## config.mk

```make
export PLATFORM = ihp-sg13g2
export DESIGN_NAME = if_id_pipe_reg
export DESIGN_NICKNAME = d
export VERILOG_FILES = /design/src/rtl/if_id_pkg.sv /design/src/rtl/if_id_entry.sv /design/src/rtl/if_id_pipe_reg.sv
export SDC_FILE = /design/constraint.sdc
export NUM_CORES = 1
export LEC_CHECK = 0
export ABC_AREA = 1
export BUFFER_PORTS_ARGS = -buffer_cell sg13g2_buf_2
export CAP_MARGIN = 30
export CORE_MARGIN = 20
export CORE_UTILIZATION = 51
export CTS_CLUSTER_SIZE = 4
export DETAILED_ROUTE_END_ITERATION = 16
export PLACE_DENSITY = 0.86
export SYNTH_ARGS = -nofsm -noshare
export SYNTH_HDL_FRONTEND = slang
export SYNTH_SLANG_ARGS = --single-unit
```

## constraint.sdc

```tcl
create_clock -name clk -period 2 [get_ports clk]
set_input_delay 0.3 -clock clk [delete_from_list [all_inputs] [get_ports clk]]
set_output_delay 0.3 -clock clk [all_outputs]
set_load 0.005 [all_outputs]
```

## src/rtl/if_id_pkg.sv

```systemverilog
// Shared definitions for the IF/ID pipeline register: occupancy state encoding
// and the default bubble instruction.
package if_id_pkg;

    typedef enum logic [1:0] {
        EMPTY = 2'd0,
        ONE   = 2'd1,
        TWO   = 2'd2
    } state_e;

    localparam logic [31:0] NOP_DEFAULT = 32'h0000_0000;

endpackage

```

## src/rtl/if_id_entry.sv

```systemverilog
// One IF/ID holding entry: next-PC, instruction and valid flag.
// Clear drops only the valid flag, so the PC field keeps its last value.
module if_id_entry #(
    parameter int unsigned PC_WIDTH    = 32,
    parameter int unsigned INSTR_WIDTH = 32
) (
    input  logic                   clk,
    input  logic                   rst_n,
    input  logic                   load,
    input  logic                   clear,
    input  logic [PC_WIDTH-1:0]    load_pc,
    input  logic [INSTR_WIDTH-1:0] load_instr,
    output logic [PC_WIDTH-1:0]    pc,
    output logic [INSTR_WIDTH-1:0] instr,
    output logic                   valid
);

    // Entry storage; clear has priority over load.
    always_ff @(posedge clk) begin
        if (!rst_n) begin
            pc    <= '0;
            instr <= '0;
            valid <= 1'b0;
        end else if (clear) begin
            valid <= 1'b0;
        end else if (load) begin
            pc    <= load_pc;
            instr <= load_instr;
            valid <= 1'b1;
        end
    end

endmodule

```

## src/rtl/if_id_pipe_reg.sv

```systemverilog
// IF/ID pipeline register with valid/ready handshake, flush and a saturating
// stall counter. Define IF_ID_SKID_EN for a two-entry skid buffer with a
// registered readyOUT; otherwise a single entry with combinational readyOUT.
module if_id_pipe_reg
    import if_id_pkg::*;
#(
    parameter int unsigned             PC_WIDTH    = 32,
    parameter int unsigned             INSTR_WIDTH = 32,
    parameter logic [INSTR_WIDTH-1:0]  NOP_INSTR   = INSTR_WIDTH'(NOP_DEFAULT),
    parameter int unsigned             CNT_WIDTH   = 16
) (
    input  logic                   clk,
    input  logic                   rst_n,
    input  logic [PC_WIDTH-1:0]    nextPcIN,
    input  logic [INSTR_WIDTH-1:0] instruccionIN,
    input  logic                   validIN,
    output logic                   readyOUT,
    input  logic                   flushIN,
    output logic [PC_WIDTH-1:0]    nextPcOUT,
    output logic [INSTR_WIDTH-1:0] instruccionOUT,
    output logic                   validOUT,
    input  logic                   readyIN,
    output logic [CNT_WIDTH-1:0]   stallCountOUT
);

    logic                   accept, deliver;
    logic                   main_load, main_clear, main_valid;
    logic [PC_WIDTH-1:0]    main_pc;
    logic [INSTR_WIDTH-1:0] main_instr;
    logic                   skid_valid;
    logic [PC_WIDTH-1:0]    skid_pc;
    logic [INSTR_WIDTH-1:0] skid_instr;
    logic [CNT_WIDTH-1:0]   stall_cnt;

    assign accept  = validIN && readyOUT;
    assign deliver = main_valid && readyIN;

    // Output entry loads from the skid slot when it drains, else from IF when
    // it is empty or being delivered this cycle.
    assign main_load  = (accept && (!main_valid || deliver)) || (skid_valid && deliver);
    assign main_clear = flushIN || (deliver && !main_load);

    if_id_entry #(
        .PC_WIDTH    (PC_WIDTH),
        .INSTR_WIDTH (INSTR_WIDTH)
    ) u_main (
        .clk        (clk),
        .rst_n      (rst_n),
        .load       (main_load),
        .clear      (main_clear),
        .load_pc    (skid_valid ? skid_pc : nextPcIN),
        .load_instr (skid_valid ? skid_instr : instruccionIN),
        .pc         (main_pc),
        .instr      (main_instr),
        .valid      (main_valid)
    );

`ifdef IF_ID_SKID_EN
    state_e state_q, state_d;
    logic   ready_q;

    // Skid slot catches a beat accepted while the output entry is stalled.
    if_id_entry #(
        .PC_WIDTH    (PC_WIDTH),
        .INSTR_WIDTH (INSTR_WIDTH)
    ) u_skid (
        .clk        (clk),
        .rst_n      (rst_n),
        .load       (accept && main_valid && !deliver),
        .clear      (flushIN || deliver),
        .load_pc    (nextPcIN),
        .load_instr (instruccionIN),
        .pc         (skid_pc),
        .instr      (skid_instr),
        .valid      (skid_valid)
    );

    // Occupancy next state; flush empties from any state.
    always_comb begin
        state_d = state_q;
        unique case (state_q)
            EMPTY:   if (accept) state_d = ONE;
            ONE: begin
                if (accept && !deliver)      state_d = TWO;
                else if (!accept && deliver) state_d = EMPTY;
            end
            TWO:     if (deliver) state_d = ONE;
            default: state_d = EMPTY;
        endcase
        if (flushIN) state_d = EMPTY;
    end

    // Occupancy state and registered ready.
    always_ff @(posedge clk) begin
        if (!rst_n) begin
            state_q <= EMPTY;
            ready_q <= 1'b1;
        end else begin
            state_q <= state_d;
            ready_q <= (state_d != TWO);
        end
    end

    // Gate with rst_n so nothing is accepted while reset is asserted.
    assign readyOUT = ready_q && rst_n;
`else
    assign skid_valid = 1'b0;
    assign skid_pc    = '0;
    assign skid_instr = '0;
    assign readyOUT   = rst_n && (!main_valid || readyIN);
`endif

    // Saturating count of cycles the output beat is held by ID.
    always_ff @(posedge clk) begin
        if (!rst_n) begin
            stall_cnt <= '0;
        end else if (main_valid && !readyIN && !flushIN && !(&stall_cnt)) begin
            stall_cnt <= stall_cnt + 1'b1;
        end
    end

    assign validOUT       = main_valid;
    assign nextPcOUT      = main_pc;
    assign instruccionOUT = main_valid ? main_instr : NOP_INSTR;
    assign stallCountOUT  = stall_cnt;

endmodule

```

Word-level counts from Yosys, hierarchy flattened:

Index checks and enable logic that the tools add are counted.

* mux-type cells: 1
* bitwise logic cells: 2
* reduce and logical (&&, ||, !) cells: 19
* $add $sub $neg: 1

Operators by type and width (count)
* $mux W32: 1
* $add A16 B1 Y16 const B: 1
* $reduce_and A16 Y1: 1
* $logic_and A1 B1 Y1: 8
* $logic_not A1 Y1: 5
* $logic_or A1 B1 Y1: 3
* $not A1 Y1: 2
* $reduce_and A2 Y1: 1
* $reduce_or A2 Y1: 1

* output and inout bits: 82
* flip-flop bits (word level): 81
* logic and storage cells: 27

Logic depth before layout (Yosys ltp):

* depth after elaboration: 10
* depth in mapped cells: 12
* mapped depth without buffers: 11

By module:

Synthesis repeated with hierarchy kept, for this count alone.

* cell total of the unflattened synthesis: 608
* area, all modules: 8921.4 µm²

Modules (own cells, without submodules)
* if_id_entry: cells each 413, area an instance 6649.8 µm², instances 1
* if_id_pipe_reg: cells each 195, area an instance 2271.6 µm², instances 1

Worst setup path before layout:

Ideal clock, no wire load.

* path kind: register -> register
* from: register stall_cnt[1] (netlist: stallCountOUT[1])
* to: register stall_cnt[0] (netlist: stallCountOUT[0])
* path buffers: 1
* data arrival time: 1.535 ns
* clock period less this slack: 1.655 ns
* stages on the path, launching flop included: 13
* setup slack: 0.345 ns
* setup time: 0.120 ns
* cell sequence: dfrbpq_1 -> nand2_2 -> nor3_2 -> nand4_1 -> nor3_2 -> nand4_1 -> nor3_2 -> nand3_1 -> buf_4 -> nand2_2 -> nand2_1 -> nand2_1 -> nor2_1

* cells in the longest elaborated chain, start to end: 3

RTL lines
* from (decl): line if_id_pipe_reg.sv:33 `logic [CNT_WIDTH-1:0] stall_cnt;`
* from (signal assigned): line if_id_pipe_reg.sv:118 `stall_cnt <= stall_cnt + 1'b1;`
* $reduce_and A16 Y1: line if_id_pipe_reg.sv:117 `end else if (main_valid && !readyIN && !flushIN && !(&stall_cnt)) begin`
* $logic_not A1 Y1: line if_id_pipe_reg.sv:117
* $logic_and A1 B1 Y1: line if_id_pipe_reg.sv:117

Every way passes these cells.
A chain may end at the register's enable or synchronous reset.

Worst setup path in the final report:

* from: register stall_cnt[1] (netlist: stallCountOUT[1])
* to: register stall_cnt[7] (netlist: stallCountOUT[7])

* cells in the longest elaborated chain, start to end: 3
* elaborated cells on any way between the ends: 4

RTL lines
* branches (longest 3 deep; another with $add A16 B1 Y16)

Several ways; the timed one is not identified.

==> results.md <==
- Flops & latches, synth: 81
- Post-CTS Hold Fix Bufs: 0
- RSZ-0062 raised after global routing: false
- Worst path bufs/invs: 3
- Crit. End Element: register
- Crit path max-delay family: simple AND/OR/NAND/NOR gates
- CP Class: reg2reg
- Overall Power: 3.59 mW
- RePlAce Congestion: about 0.58
- # DRC: 0
- Worst Hold Class: in2reg
- Final Critical Period: ~1.8 ns
- Area grow syn2layout: 35.8%
- Vias per cell: 5.00
- Placed wire-length estimate: approximately 14000 µm
- Worst stage delay on the critical path: 0.23 ns
- R2r endpoint: stallCountOUT[7]
- Post-Synthesis Mean Instance Area: 15.0 µm²
- Combinational cell fraction of total power: 6.4%
- Sequential-to-total area share from yosys stat: 55.7%
- CTS tree: built
- Min-delay src: flushIN
- Commonest cells after routing, fill and taps aside: 151 x buf_2, 122 x inv_1, 81 x dfrbpq_1, 81 x tiehi, 70 x a21oi_1
- Mux contribution to synthesized area: 0%
- Max-fanout violation count: 1
- Ports: 151
- Worst-case hold slack: 0.122 ns
- Nets: ~820
- Clk buf depth: 2
- Diode count: 0
- WHS Path Cells: 2
- Metal4 Wirelength: roughly 600 µm
- Status: finished with violations
- Crit path DAT: roughly 2.0 ns
- Wire per inst: 22.1 µm
- Clock power frac: 29.4%
- Worst endpoint required time: between 2 and 2.5 ns
- Period utilization: 90.5%
- Wl on Metal2: a little under 10000 µm
- Cell variety after synth: 23
- Row count: 30
- Power density over the cells: 371 nW/µm²
- Global-route wire length before repair: 25100 µm
- Gr usage total: 9.11%
- Slew @ Worst Pin: 0.322 ns
- Final Skew: 0.00311 ns
- Final worst slack: 0.189 ns
- Share of cells above drive strength 1: ~24%
- Sink Count: 81
- Multi-input gate area: between 2000 and 2500 µm²
- Net switching power: 0.588 mW
- Metal3 routed wirelength: about 6400 µm
- Max IR drop VDD: 11100 µV
- Clock insertion delay at the later pin of the skew report: 0.33 ns
- Vias in the first global route: 3701
- Worst r2r src: stallCountOUT[1]
- Core area: around 13000 µm²
- Cell Area, Synth: 7130 µm²
- Sequential share of power: 64.2%
- Final hold vios: 0
- CP Cell Sequence: nand2_2 > nor3_2 > nand4_1 > buf_2 > nor3_2 > nand4_1 > nor3_2 > nand3_1 > nand2_2 > inv_8 > buf_1 > nor2_2 > nor2_1
- Root Buffer: buf_4
- Pre-CTS WS: 0.0228 ns
- Setup crit start kind: register
- Fin. max-slew vios: 0
- Leakage power: 286 nW
- Worst relative slew slack: 87.1%
- Most common cell after layout, fill and taps aside: buf_2
- Failing checks: max-fanout violations
- Die H: 158 µm
- Setup TNS: 0 ns
- Initial antenna violation count: 0
- Sw Ratio: 16.4%
- Syn Inst Count: 475
- Iteration-0 DRC Markers: 215
- Fmax: 552 MHz
- Max-Cap Viols: 0
- Grt ovf: 0
- Max FO, Critical Path: 7
- Internal cell power: 3.00 mW
- Tap cells: 0
- Most used cell, CP: nor3_2
- Reg2Reg Depth: 13
- CTS H-tree depth: 4
- DIE AREA: 25000 µm²
- Fillers: 638
- Flop2flop setup slack: 0.19 ns
- First-pass DRT Iterations: 4
- Largest family of logic cells by synthesized area: compound AO/OA/AOI/OAI gates
- CTS buffer count: 17
- Synth warn: 1
- Compound-Gate Fraction of Synth Area: 17.6%
- Initial core utilization: 53.4%
- Hold Path Sink: u_main.valid
- Largest net degree at the start of global routing: 17
- Routed wire length: 16800 µm
- Vias after detailed routing: 3796
- Final antenna-violating net count: 0
- XOR/XNOR Fraction of Synth Area: under 10%
- Simple logic cell fraction of the synthesized area: 12.4%
- Clock slew at reported path FFs: 0.03 ns
- Critical-path top delay cell: dfrbpq_1
- Buffers on Ports: 150
- Flip-flop and latch area: 3970 µm²
- CTS resizes: 0
- Final setup fails: 0
- Chip Width: 158 µm
[per-stage QoR]
stage                     std cells  util, %  cell area (µm²)
after detailed placement        720     68.6             9150
after CTS                       752     72.2             9630
after global placement          720     68.6             9150
after floorplan                 555        -             7710
after global routing            759     72.6             9680
final                           759     72.6             9680
[power groups by stage]
stage	Combinational, mW	Sequential, mW	Clock [mW]
2_1_floorplan	0.108	2.32	0
3_5_place_dp	0.223	2.32	0
4_1_cts	0.226	2.30	1.08
5_1_grt	0.257	2.31	1.14
3_3_place_gp	0.214	2.32	0
6_report	0.229	2.30	1.06
[sequential cells by signal, summed over array words and instances (netlist names)]
signal / cells
u_main.instr: 32
u_main.pc: 32
u_main.valid: 1
stallCountOUT: 16
[what timing repair did]
action,CTS,global route
hold endpoints to repair,0,0
endpoints found under the setup margin,0,14
setup buffers,0,7
[layer usage]
| metal | GRT usage (%) | part of all wire [%] |
|---|---|---|
| Metal5 | 0 | 0 |
| Metal4 | 0 | 3.6 |
| Metal3 | 12.3 | 38 |
| Metal2 | 25.7 | 58 |
[Yosys cell counts]
cell	instances	area, µm²
o21ai_1	67	608
xnor2_1	11	160
inv_1	107	582
nand2b_1	2	18.1
nand2_2	2	21.8
a21oi_1	70	635
buf_4	1	14.5
buf_1	29	210
nor3_2	4	65.3
nor2_1	15	109
nand4_1	2	21.8
nand3b_1	1	12.7
inv_2	1	7.26
tiehi	1	7.26
dfrbpq_1	81	3970
nand3_1	16	145
a22oi_1	1	10.8
nor4_1	1	10.9
nor3_1	1	9.07
nor2_2	9	98.0
nand2_1	51	370
inv_8	1	18.1
buf_8	1	23.6
[kinds of logic (layout without fill, tap and decap cells)]
family,Yosys count,after routing
buffers and inverters,140,344
AO/OA/AOI/OAI,138,138
flip-flops,81,81
AND/OR/NAND/NOR,104,104
other,1,81
XOR/XNOR,11,11
[cell type report]
| type | instances | area share [%] |
|---|---|---|
| Clock buffer | 17 | 4.05 |
| Tie cell | 81 | 6.07 |
| Multi-Input combinational cell | 253 | 23.7 |
| Clock inverter | 15 | 0.843 |
| Timing Repair Buffer | 203 | 18.1 |
| Inverter | 109 | 6.28 |
| Sequential cell | 81 | 41.0 |
[how the worst max path moves through the flow]
stage | startpoint | endpoint | slack [ns] | cells past startpoint
floorplan | stallCountOUT[1] | stallCountOUT[0] | 0.35 | 12
global placement | stallCountOUT[1] | stallCountOUT[9] | 0.21 | 12
detailed placement | stallCountOUT[1] | stallCountOUT[8] | 0.02 | 12
CTS | stallCountOUT[1] | stallCountOUT[8] | 0.006 | 12
global route | stallCountOUT[1] | stallCountOUT[8] | 0.04 | 13
finish | stallCountOUT[1] | stallCountOUT[7] | 0.19 | 13
(Power assumes the default switching activity.)
